Note: the PDK is modified. The flow below ran on ASAP7 with modified .lib files, in which the cells' delays, pin capacitances and power were randomly rescaled. The results are therefore not those of the original ASAP7. The other PDK files (.lef, .gds, wire RC) are unchanged.

<file path="src/rtl/cache_miss_controller.sv">
// Miss-handling engine for the 8-way, 16-set cache: victim selection, optional
// write-back, fetch or store-data capture, then a one-cycle fill of the arrays.
module cache_miss_controller (
   input  logic        clk,
   input  logic        reset,
   input  logic        miss_req,
   input  logic [31:0] miss_addr,
   input  logic        miss_is_write,
   input  logic [31:0] miss_wdata,
   input  logic [7:0]  valid_vec,
   input  logic [7:0]  dirty_vec,
   output logic [2:0]  victim_way,
   input  logic [25:0] victim_tag,
   input  logic [31:0] victim_data,
   output logic        mem_req,
   output logic        mem_we,
   output logic [31:0] mem_addr,
   output logic [31:0] mem_wdata,
   input  logic        mem_ack,
   input  logic [31:0] mem_rdata,
   output logic        fill_we,
   output logic [3:0]  fill_index,
   output logic [7:0]  fill_way_oh,
   output logic [25:0] fill_tag,
   output logic [3:0]  fill_halt_tag,
   output logic [31:0] fill_data,
   output logic        fill_valid,
   output logic        fill_dirty,
   output logic        busy,
   output logic        done
);

   typedef enum logic [2:0] {
      IDLE, SELECT, WRITEBACK, FETCH, FILL, DONE
   } state_t;

   state_t      state, state_nxt;

   logic [25:0] tag_q;
   logic [3:0]  idx_q;
   logic        wr_q;
   logic [31:0] wdata_q;
   logic [7:0]  valid_q;
   logic [7:0]  dirty_q;
   logic [2:0]  victim_q;
   logic        from_rr_q;
   logic [25:0] vtag_q;
   logic [31:0] vdata_q;
   logic [31:0] rdata_q;
   logic [2:0]  rr_ptr;

   logic [2:0]  sel_victim;
   logic        sel_rr;

   // Lowest-index invalid way wins; the round-robin pointer is the fallback.
   always_comb begin
      // NOTE: every always_comb output gets a default first so no path can infer a latch.
      sel_victim = rr_ptr;
      sel_rr     = 1'b1;
      for (int w = 7; w >= 0; w--) begin
         if (!valid_q[w]) begin
            sel_victim = 3'(w);
            sel_rr     = 1'b0;
         end
      end
   end

   always_ff @(posedge clk) begin
      if (reset) state <= IDLE;
      else       state <= state_nxt;
   end

   always_comb begin
      state_nxt = state;
      case (state)
         IDLE:      if (miss_req) state_nxt = SELECT;
         SELECT: begin
            if (valid_q[sel_victim] && dirty_q[sel_victim]) state_nxt = WRITEBACK;
            else if (wr_q)                                  state_nxt = FILL;
            else                                            state_nxt = FETCH;
         end
         WRITEBACK: if (mem_ack) state_nxt = wr_q ? FILL : FETCH;
         FETCH:     if (mem_ack) state_nxt = FILL;
         FILL:      state_nxt = DONE;
         DONE:      state_nxt = IDLE;
         default:   state_nxt = IDLE;
      endcase
   end

   // Datapath registers are cleared too, so every data/address output reads 0 after reset.
   always_ff @(posedge clk) begin
      // NOTE: sequential state uses non-blocking assignments so all registers update together.
      if (reset) begin
         tag_q     <= '0;
         idx_q     <= '0;
         wr_q      <= 1'b0;
         wdata_q   <= '0;
         valid_q   <= '0;
         dirty_q   <= '0;
         victim_q  <= '0;
         from_rr_q <= 1'b0;
         vtag_q    <= '0;
         vdata_q   <= '0;
         rdata_q   <= '0;
         rr_ptr    <= '0;
      end else begin
         case (state)
            IDLE: if (miss_req) begin
               tag_q   <= miss_addr[31:6];
               idx_q   <= miss_addr[5:2];
               wr_q    <= miss_is_write;
               wdata_q <= miss_wdata;
               valid_q <= valid_vec;
               dirty_q <= dirty_vec;
            end
            SELECT: begin
               victim_q  <= sel_victim;
               from_rr_q <= sel_rr;
               vtag_q    <= victim_tag;
               vdata_q   <= victim_data;
            end
            FETCH: if (mem_ack) rdata_q <= mem_rdata;
            FILL:  if (from_rr_q) rr_ptr <= rr_ptr + 3'd1;
            default: ;
         endcase
      end
   end

   assign victim_way    = (state == SELECT) ? sel_victim : victim_q;
   assign busy          = (state != IDLE);
   assign done          = (state == DONE);

   assign mem_req       = (state == WRITEBACK) || (state == FETCH);
   assign mem_we        = (state == WRITEBACK);
   assign mem_addr      = (state == WRITEBACK) ? {vtag_q, idx_q, 2'b00} : {tag_q, idx_q, 2'b00};
   assign mem_wdata     = vdata_q;

   assign fill_we       = (state == FILL);
   assign fill_index    = idx_q;
   assign fill_way_oh   = fill_we ? (8'd1 << victim_q) : 8'd0;
   assign fill_tag      = tag_q;
   assign fill_halt_tag = tag_q[3:0];
   assign fill_data     = wr_q ? wdata_q : rdata_q;
   assign fill_valid    = fill_we;
   assign fill_dirty    = wr_q;

endmodule

</file>
<file path="config.mk">
export PLATFORM = asap7
export DESIGN_NAME = cache_miss_controller
export DESIGN_NICKNAME = d
export VERILOG_FILES = /design/src/rtl/cache_miss_controller.sv
export SDC_FILE = /design/constraint.sdc
export NUM_CORES = 1
export LEC_CHECK = 0
export BUFFER_PORTS_ARGS = -buffer_cell BUFx2_ASAP7_75t_R
export CORE_MARGIN = 0.5
export CORE_UTILIZATION = 28
export CORNER = WC
export CTS_CLUSTER_DIAMETER = 5
export DETAILED_ROUTE_END_ITERATION = 16
export GPL_ROUTABILITY_DRIVEN = 0
export PLACE_DENSITY_LB_ADDON = 0.08
export REMOVE_ABC_BUFFERS = 1
export SLEW_MARGIN = 20
export SYNTH_ARGS = -nofsm -noshare
export SYNTH_HDL_FRONTEND = slang
export SYNTH_SLANG_ARGS = --single-unit
export WC_NLDM_LIB_FILES = /design/modified/asap7sc7p5t_AO_RVT_SS_nldm_211120.lib /design/modified/asap7sc7p5t_INVBUF_RVT_SS_nldm_220122.lib /design/modified/asap7sc7p5t_OA_RVT_SS_nldm_211120.lib /design/modified/asap7sc7p5t_SIMPLE_RVT_SS_nldm_211120.lib /design/modified/asap7sc7p5t_SEQ_RVT_SS_nldm_220123.lib
</file>
<file path="constraint.sdc">
# times in ps, capacitances in fF
create_clock -name clk -period 560 [get_ports clk]
set_input_delay 56 -clock clk [delete_from_list [all_inputs] [get_ports clk]]
set_output_delay 56 -clock clk [all_outputs]
set_load 2 [all_outputs]
</file>
<file path="asap7_excerpts/config.mk">
# Excerpt of asap7/config.mk
# The design's config.mk overrides what is set with ?=.
export DONT_USE_CELLS          = *x1p*_ASAP7* *xp*_ASAP7*
export DONT_USE_CELLS          += SDF* ICG*
export IO_PLACER_H             ?= M4
export IO_PLACER_V             ?= M5
export PLACE_DENSITY ?= 0.60
export MIN_ROUTING_LAYER       ?= M2
export MIN_CLK_ROUTING_LAYER   ?= M4
export MAX_ROUTING_LAYER       ?= M7
</file>
<file path="asap7_excerpts/tech.lef">
# Excerpt of asap7/lef/asap7_tech_1x_201209.lef
LAYER M2
  TYPE ROUTING ;
  DIRECTION HORIZONTAL ;
  WIDTH 0.018 ;
  PITCH 0.045 0.036 ;
END M2
LAYER M3
  TYPE ROUTING ;
  DIRECTION VERTICAL ;
  PITCH 0.036 ;
  WIDTH 0.018 ;
END M3
LAYER M4
  TYPE ROUTING ;
  DIRECTION HORIZONTAL ;
  PITCH 0.048 ;
  WIDTH 0.024 ;
END M4
LAYER M5
  TYPE ROUTING ;
  DIRECTION VERTICAL ;
  PITCH 0.048 ;
  WIDTH 0.024 ;
END M5
LAYER M6
  TYPE ROUTING ;
  DIRECTION HORIZONTAL ;
  PITCH 0.064 ;
  WIDTH 0.032 ;
END M6
LAYER M7
  TYPE ROUTING ;
  DIRECTION VERTICAL ;
  PITCH 0.064 ;
  WIDTH 0.032 ;
  TYPE ROUTING ;
  DIRECTION VERTICAL ;
END M7
# Excerpt of asap7/lef/asap7sc7p5t_28_R_1x_220121a.lef
SITE asap7sc7p5t
  CLASS CORE ;
  SIZE 0.054 BY 0.270 ;
END asap7sc7p5t
</file>
<file path="asap7_excerpts/setRC.tcl">
# Excerpt of asap7/setRC.tcl
# kohm/um and fF/um, for estimates until the routed wires are extracted.
set_layer_rc -layer M2 -resistance 4.62311E-02 -capacitance 1.84542E-01
set_layer_rc -layer M3 -resistance 3.63251E-02 -capacitance 1.53955E-01
set_layer_rc -layer M4 -resistance 2.03083E-02 -capacitance 1.89434E-01
set_layer_rc -layer M5 -resistance 1.93005E-02 -capacitance 1.71593E-01
set_layer_rc -layer M6 -resistance 1.18619E-02 -capacitance 1.76146E-01
set_layer_rc -layer M7 -resistance 1.25311E-02 -capacitance 1.47030E-01
set_wire_rc -signal -resistance 3.23151E-02 -capacitance 1.73323E-01
set_wire_rc -clock -resistance 5.13971E-02 -capacitance 1.44549E-01
</file>
<file path="asap7_excerpts/modified/cells.lib">
/* Modified .lib (not the original ASAP7 values) */
/* Excerpt of the modified library that the flow read. It holds, for a selection of cell families,
   the type with the most total area after synthesis of the first run. It also covers part of the
   worst setup path after layout of the first run. Delay tables are given for some arcs of that
   path, cut to the rows and columns near its slews and loads. Where several tables fit an arc's
   edges, the slowest sets its delay; tables that set no delay on this path are left out. The other
   tables are samples, cut to their first index points. All files have the units and conditions of
   the first. Other cells, attributes and tables are omitted. */
/* /design/modified/asap7sc7p5t_AO_RVT_SS_nldm_211120.lib (modified) */
library (asap7sc7p5t_AO_RVT_SS_nldm_211120) {
  delay_model : table_lookup;
  capacitive_load_unit (1,ff);
  leakage_power_unit : "1pW";
  time_unit : "1ps";
  voltage_unit : "1V";
  input_threshold_pct_fall : 50;
  input_threshold_pct_rise : 50;
  nom_voltage : 0.63;
  output_threshold_pct_fall : 50;
  output_threshold_pct_rise : 50;
  slew_lower_threshold_pct_fall : 10;
  slew_lower_threshold_pct_rise : 10;
  slew_upper_threshold_pct_fall : 90;
  slew_upper_threshold_pct_rise : 90;
  lu_table_template (delay_template_7x7_x1) {
    variable_1 : input_net_transition;
    variable_2 : total_output_net_capacitance;
  }
  cell (AO21x1_ASAP7_75t_R) {
    area : 0.08748;
    leakage_power () {
      value : 2281.67;
    }
    pin (Y) {
      direction : output;
      function : "(A1 * A2) + (B)";
      timing () {
        related_pin : "B";
        timing_sense : positive_unate;
        timing_type : combinational;
        when : "(!A1 * A2)";
        cell_rise (delay_template_7x7_x1) {
          index_1 ("20, 40, 80");
          index_2 ("0.72, 1.44");
          values ( \
            "32.0046, 38.3063", \
            "39.2663, 45.6575", \
            "49.4299, 55.9117" \
          );
        }
        cell_fall (delay_template_7x7_x1) {
          index_1 ("20, 40");
          index_2 ("1.44, 2.88");
          values ( \
            "50.6033, 60.7585", \
            "56.6309, 66.8186" \
          );
        }
      }
    }
    pin (A1) {
      direction : input;
      capacitance : 0.535086;
    }
    pin (A2) {
      direction : input;
      capacitance : 0.549382;
    }
    pin (B) {
      direction : input;
      capacitance : 0.550307;
    }
  }
}
/* /design/modified/asap7sc7p5t_INVBUF_RVT_SS_nldm_220122.lib (modified) */
library (asap7sc7p5t_INVBUF_RVT_SS_nldm_211120) {
  lu_table_template (delay_template_7x7_x1) {
    variable_1 : input_net_transition;
    variable_2 : total_output_net_capacitance;
  }
  power_lut_template (power_template_7x7_x1) {
    variable_1 : input_transition_time;
    variable_2 : total_output_net_capacitance;
  }
  cell (BUFx2_ASAP7_75t_R) {
    area : 0.0729;
    leakage_power () {
      value : 2395.09;
    }
    pin (Y) {
      direction : output;
      function : "A";
      internal_power () {
        related_pin : "A";
        rise_power (power_template_7x7_x1) {
          index_1 ("5, 10");
          index_2 ("1.44, 2.88, 5.76");
          values ( \
            "0.191708, 0.200439, 0.207273", \
            "0.189057, 0.197497, 0.204403" \
          );
        }
      }
    }
    pin (A) {
      direction : input;
      capacitance : 0.55715;
    }
  }
  cell (BUFx3_ASAP7_75t_R) {
    area : 0.08748;
    pin (Y) {
      direction : output;
      function : "A";
      timing () {
        related_pin : "A";
        timing_sense : positive_unate;
        timing_type : combinational;
        cell_rise (delay_template_7x7_x1) {
          index_1 ("20, 40");
          index_2 ("1.44, 2.88, 5.76");
          values ( \
            "38.2718, 43.5367, 52.9764", \
            "47.7265, 53.0521, 62.4493" \
          );
        }
      }
    }
    pin (A) {
      direction : input;
      capacitance : 0.646478;
    }
  }
  cell (INVx1_ASAP7_75t_R) {
    area : 0.04374;
    leakage_power () {
      value : 763.731;
    }
    pin (Y) {
      direction : output;
      function : "!A";
      timing () {
        related_pin : "A";
        timing_sense : negative_unate;
        timing_type : combinational;
        cell_rise (delay_template_7x7_x1) {
          index_1 ("5, 10, 20");
          index_2 ("0.72, 1.44, 2.88");
          values ( \
            "14.0098, 20.6189, 33.669", \
            "16.5048, 23.1594, 36.2245", \
            "21.4461, 28.2406, 41.335" \
          );
        }
      }
    }
    pin (A) {
      direction : input;
      capacitance : 0.480376;
    }
  }
}
/* /design/modified/asap7sc7p5t_OA_RVT_SS_nldm_211120.lib (modified) */
library (asap7sc7p5t_OA_RVT_SS_nldm_211120) {
  lu_table_template (delay_template_7x7_x1) {
    variable_1 : input_net_transition;
    variable_2 : total_output_net_capacitance;
  }
  power_lut_template (power_template_7x7_x1) {
    variable_1 : input_transition_time;
    variable_2 : total_output_net_capacitance;
  }
  cell (OA211x2_ASAP7_75t_R) {
    area : 0.11664;
    leakage_power () {
      value : 2918.14;
    }
    pin (Y) {
      direction : output;
      function : "(A1 * B * C) + (A2 * B * C)";
      timing () {
        related_pin : "A1";
        timing_sense : positive_unate;
        timing_type : combinational;
        cell_rise (delay_template_7x7_x1) {
          index_1 ("5, 10, 20");
          index_2 ("1.44, 2.88");
          values ( \
            "34.8072, 40.8097", \
            "36.0837, 42.0715", \
            "38.8081, 44.8134" \
          );
        }
      }
      internal_power () {
        related_pin : "C";
        when : "(!A1 * A2 * B)";
        rise_power (power_template_7x7_x1) {
          index_1 ("5, 10");
          index_2 ("1.44, 2.88");
          values ( \
            "0.196117, 0.201257", \
            "0.195195, 0.20035" \
          );
        }
      }
    }
    pin (A1) {
      direction : input;
      capacitance : 0.393691;
    }
    pin (A2) {
      direction : input;
      capacitance : 0.418821;
    }
    pin (B) {
      direction : input;
      capacitance : 0.3175;
    }
    pin (C) {
      direction : input;
      capacitance : 0.326386;
    }
  }
}
/* /design/modified/asap7sc7p5t_SIMPLE_RVT_SS_nldm_211120.lib (modified) */
library (asap7sc7p5t_SIMPLE_RVT_SS_nldm_211120) {
  lu_table_template (delay_template_7x7_x1) {
    variable_1 : input_net_transition;
    variable_2 : total_output_net_capacitance;
  }
  cell (AND3x1_ASAP7_75t_R) {
    area : 0.08748;
    leakage_power () {
      value : 1311.79;
    }
    pin (Y) {
      direction : output;
      function : "(A * B * C)";
      timing () {
        related_pin : "A";
        timing_sense : positive_unate;
        timing_type : combinational;
        cell_rise (delay_template_7x7_x1) {
          index_1 ("5, 10, 20");
          index_2 ("0.72, 1.44");
          values ( \
            "33.0103, 39.0153", \
            "34.2563, 40.2259", \
            "37.1125, 43.0997" \
          );
        }
      }
    }
    pin (A) {
      direction : input;
      capacitance : 0.619995;
    }
    pin (B) {
      direction : input;
      capacitance : 0.57758;
    }
    pin (C) {
      direction : input;
      capacitance : 0.576688;
    }
  }
  cell (NAND2x1_ASAP7_75t_R) {
    area : 0.08748;
    leakage_power () {
      value : 1693.03;
    }
    pin (Y) {
      direction : output;
      function : "(!A) + (!B)";
      timing () {
        related_pin : "A";
        timing_sense : negative_unate;
        timing_type : combinational;
        cell_rise (delay_template_7x7_x1) {
          index_1 ("5, 10, 20");
          index_2 ("0.72, 1.44, 2.88");
          values ( \
            "22.3424, 29.4268, 43.2973", \
            "24.7965, 31.9418, 45.8698", \
            "30.0769, 37.1788, 51.1072" \
          );
        }
      }
    }
    pin (A) {
      direction : input;
      capacitance : 1.04514;
    }
    pin (B) {
      direction : input;
      capacitance : 1.04462;
    }
  }
  cell (NOR2x1_ASAP7_75t_R) {
    area : 0.08748;
    leakage_power () {
      value : 2299.3;
    }
    pin (Y) {
      direction : output;
      function : "(!A * !B)";
      timing () {
        related_pin : "B";
        timing_sense : negative_unate;
        timing_type : combinational;
        cell_rise (delay_template_7x7_x1) {
          index_1 ("40, 80");
          index_2 ("0.72, 1.44");
          values ( \
            "22.7475, 29.8167", \
            "28.2121, 37.5098" \
          );
        }
      }
    }
    pin (A) {
      direction : input;
      capacitance : 0.949607;
    }
    pin (B) {
      direction : input;
      capacitance : 0.965211;
    }
  }
  cell (OR2x2_ASAP7_75t_R) {
    area : 0.08748;
    leakage_power () {
      value : 1593.63;
    }
    pin (Y) {
      direction : output;
      function : "(A) + (B)";
    }
    pin (A) {
      direction : input;
      capacitance : 0.596023;
    }
    pin (B) {
      direction : input;
      capacitance : 0.613394;
    }
  }
  cell (OR2x6_ASAP7_75t_R) {
    area : 0.17496;
    pin (Y) {
      direction : output;
      function : "(A) + (B)";
      timing () {
        related_pin : "B";
        timing_sense : positive_unate;
        timing_type : combinational;
        cell_fall (delay_template_7x7_x1) {
          index_1 ("40, 80, 160");
          index_2 ("2.88, 5.76, 11.52");
          values ( \
            "61.9387, 67.5368, 76.4463", \
            "73.1483, 78.901, 88.0344", \
            "88.1625, 94.2847, 103.912" \
          );
        }
      }
    }
    pin (A) {
      direction : input;
      capacitance : 1.1962;
    }
    pin (B) {
      direction : input;
      capacitance : 1.17817;
    }
  }
  cell (OR3x1_ASAP7_75t_R) {
    area : 0.08748;
    pin (Y) {
      direction : output;
      function : "(A) + (B) + (C)";
      timing () {
        related_pin : "A";
        timing_sense : positive_unate;
        timing_type : combinational;
        cell_fall (delay_template_7x7_x1) {
          index_1 ("20, 40");
          index_2 ("0.72, 1.44");
          values ( \
            "55.7624, 62.8897", \
            "62.9138, 69.9968" \
          );
        }
      }
    }
    pin (A) {
      direction : input;
      capacitance : 0.691966;
    }
    pin (B) {
      direction : input;
      capacitance : 0.643738;
    }
    pin (C) {
      direction : input;
      capacitance : 0.644394;
    }
  }
  cell (TIELOx1_ASAP7_75t_R) {
    area : 0.04374;
    leakage_power () {
      value : 2.71711;
    }
    pin (L) {
      direction : output;
      function : "0";
    }
  }
  cell (XNOR2x2_ASAP7_75t_R) {
    area : 0.16038;
    leakage_power () {
      value : 4788.74;
    }
    pin (Y) {
      direction : output;
      function : "(A * B) + (!A * !B)";
      timing () {
        related_pin : "A";
        timing_sense : positive_unate;
        timing_type : combinational;
        when : "B";
        cell_rise (delay_template_7x7_x1) {
          index_1 ("5, 10");
          index_2 ("1.44, 2.88");
          values ( \
            "43.505, 51.5338", \
            "45.3105, 53.3421" \
          );
        }
      }
    }
    pin (A) {
      direction : input;
      capacitance : 1.11872;
    }
    pin (B) {
      direction : input;
      capacitance : 1.0649;
    }
  }
}
/* /design/modified/asap7sc7p5t_SEQ_RVT_SS_nldm_220123.lib (modified) */
library (asap7sc7p5t_SEQ_RVT_SS_nldm_220123) {
  lu_table_template (delay_template_7x7) {
    variable_1 : input_net_transition;
    variable_2 : total_output_net_capacitance;
  }
  power_lut_template (passive_power_template_7x1) {
    variable_1 : input_transition_time;
  }
  cell (DFFHQNx1_ASAP7_75t_R) {
    area : 0.2916;
    leakage_power () {
      value : 4722.36;
    }
    pin (QN) {
      direction : output;
      function : "IQN";
      timing () {
        related_pin : "CLK";
        timing_sense : non_unate;
        timing_type : rising_edge;
        cell_fall (delay_template_7x7) {
          index_1 ("10, 20, 40");
          index_2 ("2.88, 5.76, 11.52");
          values ( \
            "112.424, 135.659, 173.716", \
            "116.828, 140.072, 178.061", \
            "125.161, 148.409, 186.467" \
          );
        }
      }
    }
    pin (CLK) {
      direction : input;
      capacitance : 0.549365;
      internal_power () {
        when : "(!D * !QN)";
        fall_power (passive_power_template_7x1) {
          index_1 ("5, 10, 20");
          values ( \
            "0.731109, 0.727702, 0.721065" \
          );
        }
      }
    }
    pin (D) {
      direction : input;
      capacitance : 0.645413;
    }
    ff (IQN,IQNN) {
      clocked_on : "CLK";
      next_state : "!D";
    }
  }
}
</file>
# results with the modified .lib
The excerpt's cells in the synthesized netlist of the first run
instances and area
  library cell      count  area (um2)
  DFFHQNx1          179    52.196
  OA211x2           174    20.295
  BUFx2             207    15.090
  NAND2x1           135    11.810
  AO21x1            72     6.299
  INVx1             112    4.899
  BUFx3             41     3.587
  OR2x2             33     2.887
  AND3x1            16     1.400
  NOR2x1            6      0.525
  OR3x1             5      0.437
  OR2x6             1      0.175
  XNOR2x2           1      0.160
  TIELOx1           1      0.044
  other types (21)  114    13.078
  all cells         1097   132.882

Worst setup path after layout of the first run, arc by arc
Extracted parasitics: loads include the wires, and delays are computed at the effective capacitance, not at the whole load.

start of the path
  path type = register -> output
  clock arrival at the launching flip-flop = 182.5 ps

arcs
  library cell  timing arc  edge in and out  wire delay to the input (ps)  input transition (ps)  fanout  output load (fF)  cell delay (ps)  arrival at the output (ps)
  DFFHQNx1      CLK to QN   rise to fall     0.0                           32.2                   4       3.43              126.2            308.7
  OR2x6         B to Y      fall to fall     0.5                           74.7                   2       1.34              68.6             377.8
  OR3x1         A to Y      fall to fall     0.0                           21.6                   2       1.27              61.7             439.6
  AO21x1        B to Y      fall to fall     0.1                           31.6                   2       2.48              61.3             500.9
  NOR2x1        B to Y      fall to rise     0.4                           42.7                   1       0.74              23.3             524.6
  AO21x1        B to Y      rise to rise     0.1                           29.0                   2       1.36              40.8             565.5
  BUFx3         A to Y      rise to rise     0.1                           34.9                   1       2.77              50.1             615.7

at the end point
  arrival time = 616.2 ps
  data required time = 504.0 ps
  setup slack = -112.2 ps

# results with the modified .lib
==> results of run 1 <==
## report_power, final
group | switching (mW) | internal (mW) | total [mW]
Combinational | 0.488 | 0.894 | 1.39
Clock | 0.153 | 0.251 | 0.405
Sequential | 0.0615 | 0.789 | 0.851
## cell type report
type | count | area (um2) | share of cell area [%]
timing repair buffer | 909 | 79.5 | 38.2
tie | 2 | 0.0875 | 0.0420
clock buffer | 20 | 5.61 | 2.70
clock inverter | 12 | 2.08 | 1.00
multi-input combinational | 541 | 58.5 | 28.1
sequential | 179 | 52.2 | 25.1
tap | 160 | 4.67 | 2.24
inverter | 116 | 5.38 | 2.59
## repair_timing
item,CTS,global route
pin swaps,31,22
setup endpoints to repair,75,192
hold endpoints to repair,175,150
gates cloned,12,20
setup buffers,28,24
hold buffers,285,195
gates resized for setup,233,111
## metrics by stage
step	cell area (um2)	std cells	setup WS (ps)	TNS, ps
2_1_floorplan	112	838	-467	-79515
3_3_place_gp	144	1345	26.0	0
3_5_place_dp	144	1345	22.7	0
4_1_cts	185	1702	-136	-8530
5_1_grt	208	1939	-141	-11168
6_report	208	1939	-112	-7711
## state kept, by name, summed over array words and instances (netlist names), 3 cells and up
signal      flops
mem_wdata      32
rdata_q        32
wdata_q        32
fill_tag       26
vtag_q         26
dirty_q         8
valid_q         8
fill_index      4
rr_ptr          3
state           3
victim_q        3
## cell usage in the layout (no fill, tap or decap), types with 4 or more instances in the layout
cell type and instances:
AND2x2 7, AND3x1 15, AO21x1 72, AO21x2 4, BUFx12f 20, BUFx16f 22
BUFx2 762, BUFx3 25, BUFx6f 88, DFFHQNx1 178, INVx1 107, INVx4 6
INVx5 5, NAND2x1 81, NAND2x2 55, NOR2x1 6, OA211x2 174, OA21x2 58
OAI21x1 5, OR2x2 33, OR3x1 4
## final timing paths
check                  endpoint  startpoint
hold / removal         state[2]       reset
setup reg to reg      rr_ptr[2]    state[1]
hold reg to reg       rr_ptr[0]   from_rr_q
setup / recovery  victim_way[2]  valid_q[3]
## cell families after synthesis
logic type | share of synthesized area, %
DFF | 39.3
other | 0.0329
xor gates and xnor gates | 0.241
buffers and inverters | 19.3
AOI/OAI and AO/OA | 26.9
and+or+nand+nor | 14.3
## tightest hold or removal path: cells and delay by family
family,cells,cell delay (ps)
AND/OR/NAND/NOR,1,38
buffers and inverters,3,95
AO/OA/AOI/OAI,1,44
## routing by layer
| metal | GRT usage, % | up-vias | wire, um |
|---|---|---|---|
| M7 | 0 | - | 0 |
| M6 | 0 | 0 | 0 |
| M5 | 2.73 | 0 | 133 |
| M4 | 3.84 | 185 | 311 |
| M3 | 16.4 | 548 | 1980 |
| M2 | 19.0 | 6269 | 1630 |
| M1 | - | 4802 | - |
==> impl_results.md, run 1 <==
- CP max stage cell: DFFHQNx1
- WL per Instance: 2.09 um
- Hold slack: 23.5 ps
- Final setup viols: 119
- Final setup margin: -112 ps
- Total power draw: 2.64 mW
- Remaining DRCs: 0
- Die height: 22.8 um
- Clock Latency Late Sink: 184 ps
- Bufs on Longest Clock Path: 2
- Worst Clk Skew: 13.7 ps
- H-Tree Level Count: 4
- Num Clock Sinks: 179
- Sequential fraction of the synthesis area: 39.3%
- Layout Area Growth over Synthesis: 56.6%
- Outcome: finished with violations
- Post-Syn Area: 133 um2
- CP startpoint kind: flip-flop
- #FFs+latches synth: 179
- WL final: 4.05 mm
- Slew HR: 30.8%
- Total global-route track usage: 8.55%
- FP Rows: 80
- CP Max Fanout: 4
- Initial Util: 28.3%
- Failing checks: negative setup slack
- Vias in the first global route: 10100
- Crit-path cells: OR2x6, OR3x1, AO21x1, NOR2x1, AO21x1, BUFx3
- First-pass DRT Iterations: 4
- Peak VDD IR: 0.00591 V
- Hpwl dp: 2.29 mm
- NumNets Final: 1941
- Final period util: 120%
- Io pins: 323
- Cell family with most CP delay: simple AND/OR/NAND/NOR gates
- Most common library cells after synthesis: BUFx2 (207), DFFHQNx1 (179), OA211x2 (174)
- Hold depth: 5
- Die width: 22.8 um
- Final Max Slew Viols: 0
- Worst setup EP type: output pin
- Total number of vias: 11800
- Final hold vios: 0
- Drt first-iter violations: 148
- Post-synth cell types: 35
- Worst hold path type: in -> reg
- Final core utilization: 44.4%
- Clock Tree Root: BUFx8
- Static leakage: 4060 nW
- Antenna Violating Nets Remaining: 0
- Flop2flop setup slack: -43 ps
- Fillers: 2432
- Via-per-instance ratio: 6.09
- TritonCTS Buffers: 17
- Arr. time, crit path: 616 ps
- Antenna cells: 0
- Async SR Flop Fraction: 0%
- Largest net degree at the start of global routing: 83
- Core footprint: 469 um2
- WS Path Type: reg -> out
- Most common cell in the netlist: BUFx2
- Fmax: 1490 MHz
- Die ar.: 519 um2
- Post-synth top area share: 39.3%
- GR Overflow Total: 0
- Clock slew at reported path FFs: 33 ps
- Worst path bufs/invs: 1
- TritonCTS clock tree: done
- Synth area leader: DFFHQNx1
- Share of cells above drive strength 1: 72.8%
- FF-to-FF path depth: 9
- Worst path depth: 6
- Cells after synthesis: 1097
- PwrDens: 12700 nW/um2
- Main synth FF type: DFFHQNx1
- RSZ-0062 raised after global routing: yes
- Top cells by area, synth: DFFHQNx1 (39%), OA211x2 (15%), BUFx2 (11%)
- Port bufs: 318
- Worst path most repeated cell: AO21x1
- CP max stage delay: 126 ps
- First-pass GRT wire length: 5.39 mm
- Synth Warn #: 1
- Maxcap violations: 0
- Req. time, crit path: 504 ps
- Post-layout min period: 672 ps
- Worst-Margin Slew: 221 ps
- Avg Cell Area, Syn: 0.121 um2
(Power assumes the default switching activity.)
==> run 2: changes to the inputs <==
CORE_UTILIZATION = 40   (was 28)
CTS_BUF_LIST = BUFx2_ASAP7_75t_R   (was default)
# results with the modified .lib
==> run 2 against run 1 <==
The run ends with negative hold slack, negative setup slack unresolved. Sequential power hardly changed. Cell count is 5.9% higher. Count of clock-buffer cells in the layout is 1 higher. Clock skew is 6.8 ps higher. Global-route usage is 2.0 points higher. Non-clock buffer count is 140 higher. Register-to-register slack worse by 72 ps. Utilization is 20 points higher. Final area is 1.8% higher.
==> impl_results.md, run 2 (synthesis results as in run 1) <==
- FP Rows: 67 (was 80)
- Worst Clk Skew: 20.5 ps (was 13.7 ps)
- Remaining DRCs: 0 (unchanged)
- Hold Path End: state[1] (was state[2])
- Arr. time, crit path: 668 ps (was 616 ps)
- PwrDens: 11400 nW/um2 (was 12700 nW/um2)
- TritonCTS Buffers: 17 (unchanged)
- Vias in the first global route: 10500 (was 10100)
- DR WL M4: 372 um (was 311 um)
- TritonCTS clock tree: done (unchanged)
- Worst-Margin Slew: 201 ps (was 221 ps)
- Total global-route track usage: 10.6% (was 8.55%)
- Final setup viols: 199 (was 119)
- Peak VDD IR: 0.00345 V (was 0.00591 V)
- CP startpoint kind: flip-flop (unchanged)
- First-pass GRT wire length: 5.00 mm (was 5.39 mm)
- Post-layout min period: 724 ps (was 672 ps)
- Via-per-instance ratio: 6.28 (was 6.09)
- Cell family with most CP delay: buffers and inverters (was simple AND/OR/NAND/NOR gates)
- Num Clock Sinks: 179 (unchanged)
- Static leakage: 4020 nW (was 4060 nW)
- WL per Instance: 1.91 um (was 2.09 um)
- M2 wire length: 1.45 mm (was 1.63 mm)
- Outcome: finished with violations (unchanged)
- Crit-path cells: BUFx12f, BUFx12f, BUFx12f, NAND2x2, OA21x2, BUFx6f (was OR2x6, OR3x1, AO21x1, NOR2x1, AO21x1, BUFx3)
- Clock Latency Late Sink: 213 ps (was 184 ps)
- Antenna cells: 0 (unchanged)
- Worst setup EP type: output pin (unchanged)
- Die height: 19.2 um (was 22.8 um)
- First-pass DRT Iterations: 4 (unchanged)
- Clock slew at reported path FFs: 115 ps (was 33 ps)
- CP max stage delay: 182 ps (was 126 ps)
- CP Max Fanout: 5 (was 4)
- GR Overflow Total: 0 (unchanged)
- WS Path Type: reg -> out (unchanged)
- Commonest non-fill, non-tap cell in the layout: BUFx2 (unchanged)
- Clock Tree Root: BUFx2 (was BUFx8)
- Flop2flop setup slack: -115 ps (was -43 ps)
- Final Max Slew Viols: 0 (unchanged)
- NumNets Final: 2081 (was 1941)
- Io pins: 323 (unchanged)
- Req. time, crit path: 504 ps (about the same)
- Most frequent cells in the layout: BUFx2 (921), DFFHQNx1 (178), OA211x2 (174) (was BUFx2 (762), DFFHQNx1 (178), OA211x2 (174))
- Worst path most repeated cell: BUFx12f (was AO21x1)
- Initial Util: 40.5% (was 28.3%)
- Final period util: 129% (was 120%)
- Antenna Violating Nets Remaining: 0 (unchanged)
- FF-to-FF path depth: 10 (was 9)
- CP max stage cell: DFFHQNx3 (was DFFHQNx1)
- Final setup margin: -164 ps (was -112 ps)
- H-Tree Level Count: 4 (unchanged)
- Fin area: 212 um2 (was 208 um2)
- M3 wire len: 1.92 mm (was 1.98 mm)
- Hold depth: 4 (was 5)
- Bufs on Longest Clock Path: 2 (unchanged)
- Layout Area Growth over Synthesis: 59.4% (was 56.6%)
- RSZ-0062 raised after global routing: yes (unchanged)
- Reg2reg start: state[1] (unchanged)
- Placed Instance Area: 143 um2 (was 144 um2)
- Drt first-iter violations: 188 (was 148)
- Port bufs: 318 (unchanged)
- Fmax: 1380 MHz (was 1490 MHz)
- Largest net degree at the start of global routing: 83 (unchanged)
- Final core utilization: 64.5% (was 44.4%)
- Final hold vios: 82 (was 0)
- Total number of vias: 12900 (was 11800)
- Die ar.: 370 um2 (was 519 um2)
- Worst path bufs/invs: 4 (was 1)
- Die width: 19.2 um (was 22.8 um)
- Hpwl dp: 2.00 mm (was 2.29 mm)
- Slew HR: 37.1% (was 30.8%)
- Failing checks: negative hold slack, negative setup slack (was negative setup slack)
- Share of cells above drive strength 1: 73.7% (was 72.8%)
- Maxcap violations: 0 (unchanged)
- Hold slack: -53.1 ps (was 23.5 ps)
- Worst hold path type: in -> reg (unchanged)
- Total power draw: 2.42 mW (was 2.64 mW)
- Core footprint: 328 um2 (was 469 um2)
- Hold Crit Start: miss_req (was reset)
- Reg-to-Reg End: rdata_q[5] (was rr_ptr[2])
- WL final: 3.92 mm (was 4.05 mm)
-- run 2: cell type report --
| class | instances | area [um2] |
|---|---|---|
| Multi-Input combinational cell | 541 | 57.4 |
| Clock buffer | 21 | 1.53 |
| Clock inverter | 11 | 1.27 |
| Tap cell | 134 | 3.91 |
| Inverter | 116 | 5.39 |
| Sequential cell | 179 | 52.2 |
| Tie cell | 2 | 0.0875 |
| Timing Repair Buffer | 1049 | 90.0 |
| Fill cell | 1633 | 116 |
-- run 2: worst max path at each step --
| stage | from | endpoint | slack (ps) | cells past startpoint |
|---|---|---|---|---|
| 5_1_grt | fill_dirty | fill_data[5] | -205 | 6 |
| 4_1_cts | state[1] | victim_way[0] | -168 | 6 |
| 3_3_place_gp | valid_q[3] | state[0] | 26 | 7 |
| 2_1_floorplan | state[0] | dirty_q[0] | -467 | 3 |
| 3_5_place_dp | valid_q[3] | state[0] | 22 | 7 |
| 6_report | fill_dirty | fill_data[5] | -164 | 6 |
-- run 2: stage by stage --
stage	worst slack (ps)	setup TNS, ps	cells	hold slack [ps]
floorplan	-467	-79515	838	80.6
global placement	26.4	0	1316	115
detailed placement	22.4	0	1316	116
CTS	-168	-11843	1671	-103
global route	-205	-19537	2053	-83.3
finish	-164	-14145	2053	-53.1
-- run 2: metal layers --
layer / vias to the layer above / global-route usage [%] / part of all wire, %
M5: 2 / 4.27 / 4.5
M4: 218 / 2.95 / 9.5
M1: 5082 / - / -
M6: 0 / 0 / 0
M2: 6741 / 24.0 / 37
M7: - / 0 / 0
M3: 857 / 20.5 / 49
-- run 2: repair_timing --
action / 4_1_cts / 5_1_grt
setup buffers: 36 / 14
cloned: 9 / 25
endpoints found under the hold margin: 175 / 175
pin swaps: 25 / 11
gates resized for setup: 203 / 126
setup endpoints to repair: 78 / 227
hold buffers: 279 / 344
-- run 2: worst reg2reg max path: stages, from the launching register on --
cell,delay [ps]
DFFHQNx1,148
INVx3,37
BUFx2,50
BUFx3,40
NAND2x2,27
BUFx3,51
OR3x2,96
BUFx6f,69
BUFx6f,60
NAND2x1,27
OA211x2,43
-- run 2: power by group --
group	switching (mW)	internal, mW
clock	0.120	0.0551
sequential	0.0570	0.793
combinational	0.489	0.897
==> run 3: changes to the inputs <==
SETUP_SLACK_MARGIN = 30.0   (was default)
# results with the modified .lib
==> run 3 against run 2 <==
The flow still finishes with violations (negative hold slack, negative setup slack). Cell count up 0.44%. Sequential share of layout area down 0.34 points. Final area up 1.4%. Combinational power up 3%. Worst hold slack worse by 1.2 ps. Clock power about the same. First-iteration DRC count down 16%. Critical path type unchanged. Critical endpoint unchanged. Largest cell class unchanged.
==> impl_results.md, run 3 (synthesis results as in run 1) <==
- Initial Util: 40.5% (unchanged)
- CP startpoint kind: flip-flop (unchanged)
- CP max stage delay: 182 ps (about the same)
- Antenna cells: 0 (unchanged)
- Hold slack: -54.3 ps (was -53.1 ps)
- PwrDens: 11400 nW/um2 (about the same)
- Hold depth: 4 (unchanged)
- Clk pwr share: 7.2% (was 7.3%)
- Layout Area Growth over Synthesis: 61.6% (was 59.4%)
- Total global-route track usage: 10.8% (was 10.6%)
- Worst-Margin Slew: 198 ps (was 201 ps)
- Largest net degree at the start of global routing: 83 (unchanged)
- Hpwl dp: 2.00 mm (unchanged)
- Bufs on Longest Clock Path: 2 (unchanged)
- Antenna Violating Nets Remaining: 0 (unchanged)
- Worst path bufs/invs: 4 (unchanged)
- Drt first-iter violations: 158 (was 188)
- CP Max Fanout: 5 (unchanged)
- Remaining DRCs: 0 (unchanged)
- Vias in the first global route: 10700 (was 10500)
- Sequential share of power: 34.7% (was 35.2%)
- Post-layout min period: 724 ps (about the same)
- Final setup viols: 165 (was 199)
- Commonest non-fill, non-tap cell in the layout: BUFx2 (unchanged)
- Crit-path cells: BUFx12f, BUFx12f, BUFx12f, NAND2x2, OA21x2, BUFx6f (unchanged)
- Total number of vias: 12900 (about the same)
- Maxcap violations: 0 (unchanged)
- Die height: 19.2 um (unchanged)
- Die ar.: 370 um2 (unchanged)
- Worst path depth: 6 (unchanged)
- Final setup margin: -164 ps (about the same)
- Worst path most repeated cell: BUFx12f (unchanged)
- Final period util: 129% (about the same)
- Io pins: 323 (unchanged)
- TritonCTS clock tree: done (unchanged)
- Sw Share: 27.7% (was 27.6%)
- Core footprint: 328 um2 (unchanged)
- Share of cells above drive strength 1: 74.2% (was 73.7%)
- FP Rows: 67 (unchanged)
- FF-to-FF path depth: 10 (unchanged)
- GR Overflow Total: 0 (unchanged)
- Clock Latency Late Sink: 214 ps (was 213 ps)
- CP max stage cell: DFFHQNx3 (unchanged)
- Worst setup EP type: output pin (unchanged)
- Reg2reg start: state[1] (unchanged)
- Via-per-instance ratio: 6.23 (was 6.28)
- Slew HR: 38.0% (was 37.1%)
- TritonCTS Buffers: 17 (unchanged)
- Psw: 0.679 mW (was 0.667 mW)
- Outcome: finished with violations (unchanged)
- Pint: 1.77 mW (was 1.75 mW)
- WL final: 4.02 mm (was 3.92 mm)
- Clock Tree Root: BUFx2 (unchanged)
- Arr. time, crit path: 668 ps (about the same)
- Cell family with most CP delay: buffers and inverters (unchanged)
- WL per Instance: 1.95 um (was 1.91 um)
- RSZ-0062 raised after global routing: yes (unchanged)
- Fin area: 215 um2 (was 212 um2)
- WS Path Type: reg -> out (unchanged)
- Clock slew at reported path FFs: 117 ps (was 115 ps)
- Die width: 19.2 um (unchanged)
- Power share of the combinational group: 58.1% (was 57.5%)
- Fmax: 1380 MHz (about the same)
- H-Tree Level Count: 4 (unchanged)
- Num Clock Sinks: 179 (unchanged)
- Port bufs: 318 (unchanged)
- Placed Instance Area: 143 um2 (unchanged)
- Failing checks: negative hold slack, negative setup slack (unchanged)
- Final Max Slew Viols: 0 (unchanged)
- First-pass DRT Iterations: 4 (unchanged)
- Hold Crit Start: miss_req (unchanged)
- First-pass GRT wire length: 5.09 mm (was 5.00 mm)
- Worst Clk Skew: 21.0 ps (was 20.5 ps)
- Req. time, crit path: 504 ps (about the same)
- NumNets Final: 2090 (was 2081)
- Most frequent cells in the layout: BUFx2 (927), DFFHQNx1 (178), OA211x2 (174) (was BUFx2 (921), DFFHQNx1 (178), OA211x2 (174))
- Final hold vios: 79 (was 82)
- Peak VDD IR: 0.00354 V (was 0.00345 V)
- Static leakage: 4110 nW (was 4020 nW)
- Total power draw: 2.45 mW (was 2.42 mW)
- Critical Path Source: fill_dirty (unchanged)
- Worst hold path type: in -> reg (unchanged)
==> run 3: changes by cell type in the layout (fill, tap and decap cells not counted) <==
cell	before	now
BUFx6f	77	73
BUFx4f	5	4
NAND2x2	32	38
BUFx4	2	1
BUFx5	2	1
BUFx12f	28	39
NOR2x2	0	1
BUFx16f	5	6
NOR2x1	6	5
BUFx2	921	927
NAND2x1	104	98
BUFx3	27	25
==> run 3: final timing paths <==
check	slack, ps	endpoint
worst max-delay path	-164	fill_data[5]
worst min-delay path	-54	state[1]
worst max register to register	-91	rdata_q[24]
worst min register to register	122	rr_ptr[0]
==> run 3: power groups by stage <==
| stage | combinational (mW) | sequential, mW | clock [mW] |
|---|---|---|---|
| after floorplan | 0.738 | 0.858 | 0 |
| after detailed placement | 0.924 | 0.869 | 0 |
| after global routing | 1.47 | 0.859 | 0.188 |
| final | 1.43 | 0.852 | 0.176 |
| after global placement | 0.924 | 0.869 | 0 |
| after CTS | 1.17 | 0.848 | 0.179 |
==> run 3: area by class of cell <==
type,count,area [um2]
Fill cell,1658,113
Tap cell,134,3.91
Multi-Input combinational cell,541,57.8
Tie cell,2,0.0875
Sequential cell,179,52.2
Clock inverter,11,1.27
Timing Repair Buffer,1058,92.5
Inverter,116,5.39
Clock buffer,21,1.53
==> run 3: routing by layer <==
metal	wire length (um)	vias to the layer above	share of wire, %	global-route usage, %
M6	0	2	0	0
M7	1	-	0.025	0
M2	1490	6719	37	24.4
M3	2000	820	50	21.2
M5	160	2	4.0	4.11
M1	-	5100	-	-
M4	371	213	9.2	3.05
==> run 3: repair_timing <==
item | in CTS | in global routing
cloned | 15 | 20
setup endpoints to repair | 124 | 274
pin swaps | 31 | 29
hold buffers | 282 | 346
hold endpoints to repair | 175 | 175
setup buffers | 42 | 12
gates resized for setup | 238 | 130
==> run 3: per-stage QoR <==
step / std cells / utilization, % / setup TNS, ps / setup slack, ps
floorplan: 838 / - / -79515 / -467
global placement: 1316 / 43.4 / 0 / 26.4
detailed placement: 1316 / 43.4 / 0 / 22.4
CTS: 1686 / 54.8 / -11792 / -168
global route: 2062 / 65.4 / -18035 / -203
finish: 2062 / 65.4 / -13358 / -164
==> run 3: tightest hold or removal path, delay by kind of cell <==
kind	cells	cell delay, ps
compound gates	3	69
buf+inv	1	78
